**config.mk**
```make
export PLATFORM = asap7
export DESIGN_NAME = dd_scan_driver_flat
export DESIGN_NICKNAME = d
export VERILOG_FILES = /design/src/rtl/dd_scan_driver_pkg.sv /design/src/rtl/dd_scan_driver_if.sv /design/src/rtl/dd_scan_driver_hex.sv /design/src/rtl/dd_scan_driver.sv /design/src/flat_wrapper.sv
export SDC_FILE = /design/constraint.sdc
export NUM_CORES = 1
export LEC_CHECK = 0
export BUFFER_PORTS_ARGS = -buffer_cell BUFx4_ASAP7_75t_R
export CELL_PAD_IN_SITES_DETAIL_PLACEMENT = 0
export CELL_PAD_IN_SITES_GLOBAL_PLACEMENT = 1
export CORE_MARGIN = 1.2
export CORE_UTILIZATION = 40
export CORNER = BC
export DETAILED_ROUTE_END_ITERATION = 10
export GPL_ROUTABILITY_DRIVEN = 0
export MAX_ROUTING_LAYER = M5
export PLACE_DENSITY = 0.83
export SLEW_MARGIN = 20
export SYNTH_ARGS = -nofsm -noshare
export SYNTH_HDL_FRONTEND = slang
export SYNTH_SLANG_ARGS = --single-unit
```
**constraint.sdc**
```tcl
# times in ps, capacitances in fF
create_clock -name clk -period 260 [get_ports clk]
set_clock_uncertainty 10 [all_clocks]
set_input_delay 26 -clock clk [delete_from_list [all_inputs] [get_ports clk]]
set_output_delay 26 -clock clk [all_outputs]
set_load 5 [all_outputs]
```
**src/rtl/dd_scan_driver_pkg.sv**
```systemverilog
// Shared types and constants for the dual 4-digit 7-segment scan driver.
// Also holds the LED source selector values written by the IO register block.
package dd_scan_driver_pkg;

  localparam int COUNT_WIDTH = 28;
  localparam int CYCLE_WIDTH = 32;

  typedef logic [COUNT_WIDTH-1:0] CountPath;
  typedef logic [CYCLE_WIDTH-1:0] CyclePath;
  typedef logic [15:0]            DD_OutArray;
  typedef logic [7:0]             DD_GateArray;
  typedef logic [31:0]            LED_InArray;
  typedef logic [1:0]             DigitIdx;

  localparam CountPath DEF_COUNT = 28'h3000;

  localparam logic LED_CTRL_SORT_RESULT = 1'b0;
  localparam logic LED_CTRL_USER        = 1'b1;

  localparam int SEG7_DP_BIT = 7;
  typedef logic [6:0] Seg7Path;

  function automatic logic [3:0] digitOneHot(input DigitIdx k);
    return 4'b0001 << k;
  endfunction

endpackage

```
**src/rtl/dd_scan_driver_if.sv**
```systemverilog
// Bundle of source inputs and display outputs between the IO register block
// and the scan driver.
interface dd_scan_driver_if;
  import dd_scan_driver_pkg::*;

  logic        ledCtrl;
  CyclePath    cycleCount;
  CyclePath    sortCount;
  logic        sortFinish;
  LED_InArray  userLed;
  DD_OutArray  ddOut;
  DD_GateArray ddGate;

  modport master (
    output ledCtrl, cycleCount, sortCount, sortFinish, userLed,
    input  ddOut, ddGate
  );

  modport slave (
    input  ledCtrl, cycleCount, sortCount, sortFinish, userLed,
    output ddOut, ddGate
  );

endinterface

```
**src/rtl/dd_scan_driver_hex.sv**
```systemverilog
// Combinational hex digit to 7-segment decoder, segment order {g,f,e,d,c,b,a},
// active-high.
module hex_to_seg7
  import dd_scan_driver_pkg::*;
(
  input  logic [3:0] nibble,
  output Seg7Path    seg
);

  always_comb begin
    seg = '0;
    case (nibble)
      4'h0: seg = 7'h3F;
      4'h1: seg = 7'h06;
      4'h2: seg = 7'h5B;
      4'h3: seg = 7'h4F;
      4'h4: seg = 7'h66;
      4'h5: seg = 7'h6D;
      4'h6: seg = 7'h7D;
      4'h7: seg = 7'h07;
      4'h8: seg = 7'h7F;
      4'h9: seg = 7'h6F;
      4'hA: seg = 7'h77;
      4'hB: seg = 7'h7C;
      4'hC: seg = 7'h39;
      4'hD: seg = 7'h5E;
      4'hE: seg = 7'h79;
      4'hF: seg = 7'h71;
      default: seg = '0;
    endcase
  end

endmodule

```
**src/rtl/dd_scan_driver.sv**
```systemverilog
// Time-multiplexed scan driver for two 4-digit 7-segment displays: snapshots the
// selected source once per frame and drives registered segments and digit gates.
module dd_scan_driver
  import dd_scan_driver_pkg::*;
#(
  parameter CountPath SCAN_PERIOD  = DEF_COUNT,
  parameter int       BLANK_CYCLES = 16
)
(
  input logic             clk,
  input logic             rst,
  dd_scan_driver_if.slave bus
);

  CountPath    p;
  DigitIdx     k;
  logic [15:0] v0, v1;
  logic        dpBuf;
  logic        loadPending;

  logic        pWrap, frameEdge, blank;
  logic [3:0]  nib0, nib1;
  Seg7Path     seg0, seg1;
  logic [15:0] loadV0, loadV1;
  logic        loadDp;
  DD_OutArray  outNext;
  DD_GateArray gateNext;
  logic        unusedHighBits;

  assign unusedHighBits = ^{bus.cycleCount[CYCLE_WIDTH-1:16], bus.sortCount[CYCLE_WIDTH-1:16]};

  always_comb begin
    pWrap     = (p == SCAN_PERIOD - CountPath'(1));
    frameEdge = pWrap && (k == 2'd3);
    blank     = (p < CountPath'(BLANK_CYCLES));
    // Digit 0 is the most significant nibble, so index with (3-k) == ~k.
    nib0      = v0[{~k, 2'b00} +: 4];
    nib1      = v1[{~k, 2'b00} +: 4];
  end

  // User nibble 0 lands in the most significant digit of each display.
  always_comb begin
    loadV0 = bus.cycleCount[15:0];
    loadV1 = bus.sortCount[15:0];
    loadDp = bus.sortFinish;
    if (bus.ledCtrl == LED_CTRL_USER) begin
      loadV0 = {bus.userLed[3:0],   bus.userLed[7:4],   bus.userLed[11:8],  bus.userLed[15:12]};
      loadV1 = {bus.userLed[19:16], bus.userLed[23:20], bus.userLed[27:24], bus.userLed[31:28]};
      loadDp = 1'b0;
    end
  end

  hex_to_seg7 uHex0 (.nibble(nib0), .seg(seg0));
  hex_to_seg7 uHex1 (.nibble(nib1), .seg(seg1));

  always_comb begin
    gateNext = '0;
    outNext  = '0;
    if (!blank) begin
      gateNext                   = {digitOneHot(k), digitOneHot(k)};
      outNext[6:0]               = seg0;
      outNext[14:8]              = seg1;
      outNext[8 + SEG7_DP_BIT]   = dpBuf && (k == 2'd3);
    end
  end

  // Prescaler, digit counter, frame snapshot and registered outputs.
  always_ff @(posedge clk or posedge rst) begin
    if (rst) begin
      p           <= '0;
      k           <= '0;
      v0          <= '0;
      v1          <= '0;
      dpBuf       <= 1'b0;
      loadPending <= 1'b1;
      bus.ddOut   <= '0;
      bus.ddGate  <= '0;
    end else begin
      p <= pWrap ? '0 : p + CountPath'(1);
      if (pWrap) begin
        k <= k + 2'd1;
      end
      if (loadPending || frameEdge) begin
        v0    <= loadV0;
        v1    <= loadV1;
        dpBuf <= loadDp;
      end
      loadPending <= 1'b0;
      bus.ddOut   <= outNext;
      bus.ddGate  <= gateNext;
    end
  end

endmodule

```
**src/flat_wrapper.sv**
```systemverilog
// flat-port wrapper written by rule: the top's interface ports become plain ports
module dd_scan_driver_flat import dd_scan_driver_pkg::*;
#(
  parameter CountPath SCAN_PERIOD  = DEF_COUNT,
  parameter int       BLANK_CYCLES = 16
)
  (clk, rst, bus_ledCtrl, bus_cycleCount, bus_sortCount, bus_sortFinish, bus_userLed, bus_ddOut, bus_ddGate);
  dd_scan_driver_if bus_i ();
  input logic clk;
  input logic rst;
  input wire logic [$bits(bus_i.ledCtrl)-1:0] bus_ledCtrl;
  input wire logic [$bits(bus_i.cycleCount)-1:0] bus_cycleCount;
  input wire logic [$bits(bus_i.sortCount)-1:0] bus_sortCount;
  input wire logic [$bits(bus_i.sortFinish)-1:0] bus_sortFinish;
  input wire logic [$bits(bus_i.userLed)-1:0] bus_userLed;
  output wire logic [$bits(bus_i.ddOut)-1:0] bus_ddOut;
  output wire logic [$bits(bus_i.ddGate)-1:0] bus_ddGate;
  assign bus_i.ledCtrl = bus_ledCtrl;
  assign bus_i.cycleCount = bus_cycleCount;
  assign bus_i.sortCount = bus_sortCount;
  assign bus_i.sortFinish = bus_sortFinish;
  assign bus_i.userLed = bus_userLed;
  assign bus_ddOut = bus_i.ddOut;
  assign bus_ddGate = bus_i.ddGate;
  dd_scan_driver #(.SCAN_PERIOD(SCAN_PERIOD), .BLANK_CYCLES(BLANK_CYCLES)) u_core (.clk(clk), .rst(rst), .bus(bus_i));
endmodule
```
---- Word-level counts from Yosys, hierarchy flattened ----
Memories as Yosys holds them, arrays and structs flattened.
Index checks and enable logic that the tools add are counted.
cells by class
  multiplexer cells ....................... 7
  $lt $le $gt $ge ......................... 1
  equal/unequal tests ..................... 2
  reductions and logical operators ........ 3
  bitwise logic cells ..................... 1
  add/sub/neg operators ................... 2
  shift operators ......................... 3
operators by type and width
  cell                                                                    number
  16-bit two-way mux                                                      2
  16-bit by 5-bit indexed part select with 4-bit output                   2
  28-bit by 1-bit adder with 28-bit output (second input constant)        1
  28-bit by 14-bit == test with 1-bit output (second input constant)      1
  28-bit by 5-bit < comparator with 1-bit output (second input constant)  1
  28-bit two-way mux                                                      1
  8-bit two-way mux                                                       2
  7-bit two-way mux                                                       1
  1-bit by 2-bit << shifter with 4-bit output (first input constant)      1
  2-bit by 1-bit adder with 2-bit output (second input constant)          1
  2-bit == test (second input constant)                                   1
  1-bit logical AND                                                       2
  2-bit inverter                                                          1
  1-bit logical OR                                                        1
  1-bit two-way mux                                                       1
storage, ports and cells
  logic and storage cells ................. 29
  input port bits ......................... 100
  register bits ........................... 87
  memories kept ........................... 2
  bits in read-only memories .............. 224
  output and inout port bits .............. 24
memory list
  name             depth  width  rd ports  clocked after memory_dff  write ports  line                      source
  (no name shown)  16     7      1         0                         0            dd_scan_driver_hex.sv:12  case (nibble)
  (no name shown)  16     7      1         0                         0            dd_scan_driver_hex.sv:12

---- Logic depth before layout (Yosys ltp) ----
Gate-level depths: netlist (run 1).
An unclocked memory read counts as a cell.
  word-level depth ........................ 4
  mapped depth ............................ 7
  gate-level depth less buffers ........... 5

---- Modules after synthesis ----
Synthesis (run 1) repeated with hierarchy kept, for this count alone.
second synthesis, totals
  cell total of the unflattened synthesis .. 521
  area, all modules ....................... 70.523 sq um
by module, submodules not included
  module                      times used  cells an instance  seq. area each (sq um)  area each (sq um)
  dd_scan_driver              1           449                31.464                  63.350
  hex_to_seg7 (u_core.uHex1)  1           36                 0.000                   3.630
  hex_to_seg7 (u_core.uHex0)  1           36                 0.000                   3.543

---- Worst setup path after synthesis (run 1) ----
OpenSTA, ideal clock, no wires.
  path type ............................... reg2reg
  start ................................... register u_core.p[0]
  end ..................................... register u_core.p[27]
  setup time .............................. 14.7 ps
  clock period less this slack ............ 254.0 ps
  data required time ...................... 235.3 ps
  arrival time ............................ 229.3 ps
  slack ................................... 6.0 ps
  path buffers ............................ 2
  cell stages (with the launch flop) ...... 8
  cell sequence ........................... DFFASRHQNx1 -> OR5x1 -> BUFx3 -> OR4x1 -> BUFx3 -> OR3x2 -> OR4x1 -> XOR2x2
on the way
  cells in the longest elaborated chain, start to end .. 2
  elaborated cells on any way between the ends .. 3
  classes of those cells .................. add/sub (1); eq/ne (1); mux (1)
RTL lines
  what                                                                                                    line                                        source
  start, declared                                                                                         dd_scan_driver.sv:15                        CountPath p;
  start signal, assigned                                                                                  dd_scan_driver.sv:79                        p <= pWrap ? '0 : p + CountPath'(1);
  28-bit by 1-bit adder with 28-bit output or 28-bit by 14-bit == test with 1-bit output (tied branches)  dd_scan_driver.sv:79, dd_scan_driver.sv:33
  28-bit two-way mux (*)                                                                                  dd_scan_driver.sv:79
Every way passes the cells marked *; elsewhere a longest branch is shown, timed or not.
A chain may end at the register's enable or synchronous reset.

---- Worst setup path after layout (run 1) ----
  start ................................... register u_core.k[1]
  end ..................................... register u_core.bus.ddOut[9] (netlist name)
on the way
  cells in the longest elaborated chain, start to end .. 4
RTL lines
  what                                                   line                  source
  start, declared                                        dd_scan_driver.sv:16  DigitIdx k;
  start signal, assigned                                 dd_scan_driver.sv:81  k <= k + 2'd1;
  2-bit inverter                                         dd_scan_driver.sv:38  nib1 = v1[{~k, 2'b00} +: 4];
  16-bit by 5-bit indexed part select with 4-bit output  dd_scan_driver.sv:38
  memory 16 x 7 bit                                      -
  8-bit two-way mux                                      dd_scan_driver.sv:59  if (!blank) begin
  named net u_core.outNext[9]                            dd_scan_driver.sv:26  DD_OutArray outNext;
The timed path passes the listed nets, and every way through them passes these cells.

==> flow_summary.toml, run 1 <==
[critical_path]
start_kind = "register"
cp-end-kind = "register"
critPathArrivalTime_ps = 261
critical_path_class = "reg2reg"
required_ps = 283
reg2reg_depth = 5
timing.rr.start = "u_core.k[1]"
crit_fanout = 10
critical_path.startpoint = "u_core.k[1]"
rr_endpoint = "u_core.bus.ddOut[9]"
rrSetupSlack_ps = 23

[clock_tree]
htree_num_levels = 3
ctsResizeCount = 0
clk_path_buf_depth = 2
worst_skew_pair.late_latency_ps = 48
cts_tree = "done"
post-cts-setup-buffer-count = 0
path_clk_slew_ps = 19
cts-root-buf = "BUFx4"
numCtsBuffers = 9
cts.sinks = 83

[synth]
synthFlopType = "DFFASRHQNx1"
synth-async-reset-ratio_pct = 100
ys_ff_latch = 83
yosysSeqAreaShare_pct = 44.2
synthSimpleGateAreaFrac_pct = 23.0
yosys_warnings = 1
synth_fa_ha_area_share_pct = 0.369
syn-instance-count = 480
synth_comb_area_leader = "simple AND/OR/NAND/NOR gates"
synth_xor_area_share_pct = 4.74
synth.avg_cell_area_sq_um = 0.148
netlist_area_sq_um = 71.1
ys_types = 34
synth_compound_area_share_pct = 22.4

[flow_run]
cap_violations = 0

[hold_path]
min_path_type = "in2reg"
min_to = "u_core.dpBuf"
hp-start = "bus_sortFinish"
hold_depth = 4

[timing]
tns_ps = 0
layout_setup_ws_ps = 22.6
slew_headroom_pct = 72.7
finalMaxSlewViolations = 0
tightest_slew_ps = 87.4
finalSetupViolCount = 0
finalCritPeriodShare_pct = 91.3
min_period_ps = 237
max_freq_mhz = 4210
grt_setup_unrepaired = "false"
finalHoldViolCount = 0

[floorplan]
fp.dieW_um = 15.7
num_rows = 48
core-area_sq_um = 172
die_y_um = 15.7
die_area_sq_um = 247
io_pins = 124
start_util_pct = 41.3

[finish]
num_antenna_cells = 0
final_nets = 786
n_fill_cell = 848
fin_area_sq_um = 90.7
layout-drive-gt1-share_pct = 41.5
stdcell_count = 787
syn_to_final_growth_pct = 27.5

[global_routing]
grt_pass1_vias = 4744
overflow = 0
grt_pass1_wl_um = 2240
grt_usage_pct = 8.92
grt_max_degree = 34

[detailed_routing]
drt_wl_total_um = 1350
drt_iter0_markers = 150
vias_per_cell = 6.33
ant_nets = 0
num_vias = 4982
dr.pass1.iters = 4
drc = 0
wl_per_cell_um = 1.71

[placement]
post-place-ws_ps = 27.0
place_inst = 740
dpl_cell_area_sq_um = 86.4
io_buffers = 90
detailed_place_hpwl_um = 1060

[power_and_ir_drop]
leakagePower_nw = 47.7
max-vdd-ir-drop_v = 0.00426
power.density_nw_per_um2 = 11500

[run_status]
status = "completed"
[cells by family after synthesis]
group,Yosys count
and+or+nand+nor,176
AOI/OAI and AO/OA,131
DFF,83
buffers and inverters,65
xor gates and xnor gates,21
adders and majority gates,2
other,2
[state kept, by name, indices dropped and copies added, names as in the netlist]
register	cells
u_core.bus.ddOut	15
u_core.v1	16
u_core.v0	16
u_core.p	28
u_core.bus.ddGate	4
u_core.loadPending	1
u_core.k	2
u_core.dpBuf	1
[where the power goes]
group	switching, mW	internal [mW]	leakage (nW)
Combinational	0.136	0.153	36.8
Sequential	0.0220	0.384	9.25
Clock	0.160	0.186	1.68
[cells in the mapped netlist, types with 11 or more instances]
| cell type | instances | area (sq um) |
|---|---|---|
| XOR2x2 | 14 | 2.25 |
| AND4x1 | 12 | 1.22 |
| INVx1 | 37 | 1.62 |
| OA211x2 | 18 | 2.10 |
| AO211x2 | 14 | 3.27 |
| AO21x1 | 68 | 5.95 |
| OR3x1 | 14 | 1.22 |
| OR4x1 | 16 | 1.63 |
| NAND2x1 | 13 | 1.14 |
| NOR2x1 | 35 | 3.06 |
| BUFx2 | 26 | 1.90 |
| AND2x2 | 61 | 5.34 |
| AOI211x1 | 11 | 1.92 |
| DFFASRHQNx1 | 83 | 31.5 |
[layer usage]
| layer | global-route usage, % | wire [um] | share of wire [%] | vias to the layer above |
|---|---|---|---|---|
| M1 | - | - | - | 1990 |
| M2 | 16.6 | 573 | 43 | 2714 |
| M3 | 12.7 | 611 | 45 | 227 |
| M4 | 2.00 | 100 | 7.4 | 51 |
| M5 | 2.30 | 59 | 4.4 | 0 |
| M6 | - | 0 | 0 | 0 |
| M7 | - | 0 | 0 | - |
[cell type report]
cell class / instances / area, sq um / share of cell area (%)
clock buffers: 14 / 1.87 / 2.06
clock inverters: 2 / 0.160 / 0.177
inverters: 37 / 1.63 / 1.80
multi-input cells: 330 / 35.9 / 39.6
flip-flops and latches: 83 / 31.5 / 34.7
well taps: 96 / 2.80 / 3.09
tie cells: 85 / 3.72 / 4.10
repair buffers: 140 / 13.2 / 14.5
[placed cells by master, fill, tap and decap left out, drive strengths merged, types with 3 or more instances in the layout]
| cell type | instances |
|---|---|
| AO211 | 14 |
| AOI211 | 11 |
| AO21 | 68 |
| TIEHI | 83 |
| AND4 | 12 |
| XNOR2 | 7 |
| NOR2 | 35 |
| NAND2 | 13 |
| NOR3 | 3 |
| AND2 | 61 |
| OA21 | 6 |
| AND5 | 3 |
| OR4 | 16 |
| BUF | 154 |
| OAI21 | 5 |
| AND3 | 9 |
| DFFASRHQN | 83 |
| OR3 | 15 |
| INV | 39 |
| OR2 | 5 |
| OA211 | 18 |
| XOR2 | 14 |
[critical path, cell delays in order (launching register included)]
cell and delay (ps):
DFFASRHQNx1 45, INVx1 36, AO211x2 43, AND4x1 40
XNOR2x2 27, OA211x2 18
[worst max path at each step]
| stage | end | cells past startpoint |
|---|---|---|
| final | u_core.bus.ddOut[9] | 5 |
| after global routing | u_core.bus.ddOut[9] | 5 |
| after CTS | u_core.bus.ddOut[9] | 5 |
| after detailed placement | u_core.p[27] | 5 |
| after global placement | u_core.p[27] | 5 |
| after floorplan | u_core.p[27] | 7 |
[timing repair]
| action | CTS | global route |
|---|---|---|
| setup endpoints to repair | 0 | 0 |
| hold buffers | 31 | 0 |
| hold endpoints to repair | 44 | 0 |
[stage by stage]
step,hold slack [ps],total power [mW],util [%]
2_1_floorplan,27.2,0.618,-
3_3_place_gp,32.5,0.693,50.2
3_5_place_dp,32.9,0.696,50.2
4_1_cts,4.31,1.05,52.7
5_1_grt,3.75,1.08,52.7
6_report,5.00,1.04,52.7
(Power assumes the default switching activity.)
==> inputs of run 2 (changes only) <==
--- a/config.mk
+++ b/config.mk
@@ -13,6 +13,7 @@
 export CORNER = BC
 export DETAILED_ROUTE_END_ITERATION = 10
 export GPL_ROUTABILITY_DRIVEN = 0
+export GPL_TIMING_DRIVEN = 0
 export MAX_ROUTING_LAYER = M5
 export PLACE_DENSITY = 0.83
 export SLEW_MARGIN = 20
==> flow_summary.toml, run 2 (same netlist as run 1, synthesis figures left out) <==
[floorplan]
start_util_pct = 41.3
die_area_sq_um = 247
fp.dieW_um = 15.7
io_pins = 124
num_rows = 48
core-area_sq_um = 172
die_y_um = 15.7

[timing]
finalCritPeriodShare_pct = 98.0
finalMaxSlewViolations = 0
finalSetupViolCount = 0
min_period_ps = 255
grt_setup_unrepaired = "false"
max_freq_mhz = 3920
tns_ps = 0
tightest_slew_ps = 98.0
finalHoldViolCount = 0
layout_setup_ws_ps = 5.18
whs_ps = 6.57
slew_headroom_pct = 69.4

[clock_tree]
cts_tree = "done"
clk_path_buf_depth = 2
ctsResizeCount = 0
path_clk_slew_ps = 19
htree_num_levels = 3
worst_skew_pair.late_latency_ps = 49
cts.sinks = 83
numCtsBuffers = 9
cts-root-buf = "BUFx4"

[placement]
place_inst = 751
io_buffers = 90
dpl_cell_area_sq_um = 87.4
post-place-ws_ps = -3.86
detailed_place_hpwl_um = 1100

[global_routing]
grt_pass1_vias = 4930
grt_usage_pct = 9.14
grt_pass1_wl_um = 2300
overflow = 0
grt_max_degree = 34

[critical_path]
cpPeakStageDelay_ps = 45
crit_slowest_cell = "DFFASRHQNx1"
start_kind = "register"
critPathArrivalTime_ps = 279
crit_fanout = 8
crit_chain = "OR5x1 > BUFx3 > OR4x1 > BUFx3 > OR3x2 > OR4x1 > XOR2x2"
cp-end-kind = "register"
critical_path_class = "reg2reg"
required_ps = 284

[flow_run]
cap_violations = 0

[finish]
syn_to_final_growth_pct = 29.9
final_util_pct = 53.6
final_common_cell = "BUFx4"
top_regs = "u_core.p (28), u_core.v0 (16), u_core.v1 (16)"
final_nets = 804
top_register = "u_core.p"
largest_reg_flops = 28
stdcell_count = 805
num_antenna_cells = 0
layout-drive-gt1-share_pct = 43.0
fin_area_sq_um = 92.3
final_cell_mix = "99 x BUFx4, 83 x DFFASRHQNx1, 83 x TIEHIx1"

[detailed_routing]
wl_per_cell_um = 1.72
ant_nets = 0
wl_m4_um = 97
wl_m2_um = 576
drt_iter0_markers = 64
wl_m3_um = 656
vias_per_cell = 6.26
num_vias = 5041
dr.pass1.iters = 3
drc = 0
drt_wl_total_um = 1380

[power_and_ir_drop]
leakagePower_nw = 49.3
max-vdd-ir-drop_v = 0.00322
power.density_nw_per_um2 = 11400
total_power_mw = 1.05

[hold_path]
min_path_type = "in2reg"

[run_status]
status = "completed"
[run 2: worst paths after layout]
check / startpoint / to / slack [ps] / cells past startpoint
min in group asynchronous: rst / u_core.bus.ddOut[1] / 12 / 4
worst min register to register: u_core.dpBuf / u_core.bus.ddOut[15] / 34 / 2
worst max-delay path: u_core.p[1] / u_core.p[27] / 5 / 7
worst max register to register: u_core.p[1] / u_core.p[27] / 5 / 7
worst min-delay path: bus_sortFinish / u_core.dpBuf / 7 / 4
max in group asynchronous: rst / u_core.loadPending / 148 / 5
[run 2: layer usage]
layer | global-route usage, % | share of wire, % | up-vias
M1 | - | - | 2026
M2 | 16.6 | 42 | 2718
M3 | 13.8 | 47 | 248
M4 | 1.69 | 7.0 | 49
M5 | 2.27 | 3.6 | 0
M6 | - | 0 | 0
M7 | - | 0 | -
[run 2: layout make-up]
cell class | count | area, sq um
plain buffers | 28 | 2.07
clock buffers | 13 | 1.79
clock inverters | 3 | 0.292
fillers | 895 | 79.8
inverters | 37 | 1.63
multi-input cells | 330 | 35.9
flip-flops and latches | 83 | 31.5
well taps | 96 | 2.80
tie cells | 85 | 3.72
repair buffers | 130 | 12.7
[run 2: worst max-delay path, delay by kind of cell, from the launching register on]
| family | cells | cell delay, ps |
|---|---|---|
| xor+xnor | 1 | 25 |
| buf+inv | 2 | 37 |
| flops | 1 | 45 |
| simple gates | 4 | 120 |
[run 2: report_power, final]
| part | switching (mW) | total, mW | internal (mW) | leakage (nW) |
|---|---|---|---|---|
| Clock | 0.169 | 0.355 | 0.186 | 1.75 |
| Sequential | 0.0219 | 0.406 | 0.384 | 9.25 |
| Combinational | 0.137 | 0.294 | 0.157 | 38.3 |
| Total | 0.328 | 1.05 | 0.727 | 49.3 |
[run 2: timing repair]
action | CTS | global route
cloned | 0 | 0
hold endpoints to repair | 53 | 0
setup endpoints to repair | 2 | 1
hold buffers | 31 | 0
pin swaps | 0 | 1
setup buffers | 3 | 4
==> inputs of run 3 (changes only) <==
--- a/config.mk
+++ b/config.mk
@@ -14,7 +14,6 @@
 export DETAILED_ROUTE_END_ITERATION = 10
 export GPL_ROUTABILITY_DRIVEN = 0
 export GPL_TIMING_DRIVEN = 0
-export MAX_ROUTING_LAYER = M5
 export PLACE_DENSITY = 0.83
 export SLEW_MARGIN = 20
 export SYNTH_ARGS = -nofsm -noshare
==> flow_summary.toml, run 3 (same netlist as run 1, synthesis figures left out) <==
[critical_path]
critPathMostFrequentCell = "OR4x1"
timing.rr.start = "u_core.p[1]"
cp-end-kind = "register"
critPathArrivalTime_ps = 279
crit_fanout = 8
rr_endpoint = "u_core.p[27]"
reg2reg_depth = 7
critical_path_class = "reg2reg"
crit_slowest_cell = "DFFASRHQNx1"
critical_path.startpoint = "u_core.p[1]"
cpPeakStageDelay_ps = 45
start_kind = "register"
rrSetupSlack_ps = 5
crit_chain = "OR5x1 > BUFx3 > OR4x1 > BUFx6f > OR3x2 > OR4x1 > XOR2x2"
required_ps = 284

[global_routing]
overflow = 0
grt_pass1_wl_um = 2300
grt_max_degree = 34
grt_use_m2_pct = 16.0
busiest_layer = "M2"
grt_pass1_vias = 4938
grt_usage_pct = 7.01
grt_use_m3_pct = 13.7
m4_usage_pct = 2.26

[finish]
largest_reg_flops = 28
fin_area_sq_um = 92.3
final_util_pct = 53.6
final_cell_mix = "99 x BUFx4, 83 x DFFASRHQNx1, 83 x TIEHIx1"
final_common_cell = "BUFx4"
syn_to_final_growth_pct = 29.8
top_register = "u_core.p"
num_antenna_cells = 0
n_fill_cell = 897
layout-drive-gt1-share_pct = 42.9
final_nets = 803
top_regs = "u_core.p (28), u_core.v0 (16), u_core.v1 (16)"

[clock_tree]
htree_num_levels = 3
worst_skew_pair.late_latency_ps = 50
cts_tree = "done"
cts.sinks = 83
numCtsBuffers = 9
path_clk_slew_ps = 19
clk_path_buf_depth = 2
cts-root-buf = "BUFx4"

[hold_path]
min_path_type = "in2reg"
min_to = "u_core.dpBuf"
hold_depth = 4
hp-start = "bus_sortFinish"

[detailed_routing]
wl_per_cell_um = 1.72
wl_m4_um = 126
drt_wl_total_um = 1380
drt_iter0_markers = 83
ant_nets = 0
vias_per_cell = 6.22
wl_m2_um = 549
drc = 0
num_vias = 5004
wl_m3_um = 650
dr.pass1.iters = 4

[run_status]
status = "completed"

[power_and_ir_drop]
seqPwrFrac_pct = 38.5
switching_share_pct = 31.0
p_clk_share_pct = 33.6
power.density_nw_per_um2 = 11400
power.internal_uw = 727
p_sw_uw = 327
leakagePower_nw = 49.3
max-vdd-ir-drop_v = 0.00322
p_comb_share_pct = 27.9

[floorplan]
die_area_sq_um = 247
core-area_sq_um = 172
die_y_um = 15.7
start_util_pct = 41.3
io_pins = 124
num_rows = 48
fp.dieW_um = 15.7

[timing]
layout_setup_ws_ps = 4.58
finalCritPeriodShare_pct = 98.2
finalSetupViolCount = 0
min_period_ps = 255
tightest_slew_ps = 98.8
finalMaxSlewViolations = 0
grt_setup_unrepaired = "false"
finalHoldViolCount = 0
max_freq_mhz = 3920
slew_headroom_pct = 69.1

[placement]
detailed_place_hpwl_um = 1100
io_buffers = 90
post-place-ws_ps = -3.82
dpl_cell_area_sq_um = 87.4

[flow_run]
cap_violations = 0
-- run 3: power by group through the flow --
stage               sequential (mW)  clock, mW  combinational, mW
CTS                           0.406      0.360              0.295
detailed placement            0.416          0              0.284
global placement              0.418          0              0.277
floorplan                     0.414          0              0.203
finish                        0.406      0.355              0.294
global route                  0.408      0.373              0.308
-- run 3: how the worst max path moves through the flow --
stage	endpoint	slack (ps)	cells past startpoint
final	u_core.p[27]	5	7
after global placement	u_core.loadPending	-57	2
after detailed placement	u_core.p[27]	-4	7
after global routing	u_core.p[27]	0.9	7
after floorplan	u_core.p[27]	6	7
after CTS	u_core.p[27]	2	7
-- run 3: area by class of cell --
type / instances / area (sq um) / area share, %
buffer: 28 / 2.13 / 2.31
clock buffer: 13 / 1.79 / 1.94
clock inverter: 3 / 0.292 / 0.316
inverter: 37 / 1.63 / 1.77
multi-input combinational: 330 / 35.9 / 38.9
sequential: 83 / 31.5 / 34.1
tap: 96 / 2.80 / 3.03
tie: 85 / 3.72 / 4.03
timing repair buffer: 129 / 12.6 / 13.7
-- run 3: layer usage --
metal | vias up | part of all wire, %
M1 | 2024 | -
M2 | 2688 | 40
M3 | 241 | 47
M4 | 51 | 9.1
M5 | 0 | 3.8
M6 | 0 | 0
M7 | - | 0
-- run 3: through the flow --
step | power [mW] | setup TNS, ps | hold WS, ps | cells
after floorplan | 0.618 | 0 | 27.2 | 563
after global placement | 0.695 | -58.4 | 32.5 | 749
after detailed placement | 0.700 | -5.31 | 34.6 | 751
after CTS | 1.06 | 0 | 4.95 | 801
after global routing | 1.09 | 0 | 4.01 | 804
final | 1.05 | 0 | 6.38 | 804
-- run 3: repair_timing --
| item | in CTS | in global routing |
|---|---|---|
| setup buffers | 3 | 3 |
| setup endpoints to repair | 2 | 2 |
| pin swaps | 0 | 1 |
| resized for setup | 0 | 1 |
| hold buffers | 31 | 0 |
| gates cloned | 0 | 0 |
| endpoints found under the hold margin | 53 | 0 |
-- run 3: critical path, delay by kind of cell (launching register included) --
family / cells / cell delay (ps)
and+or+nand+nor: 4 / 123
xor gates and xnor gates: 1 / 25
DFF: 1 / 45
buffers and inverters: 2 / 35
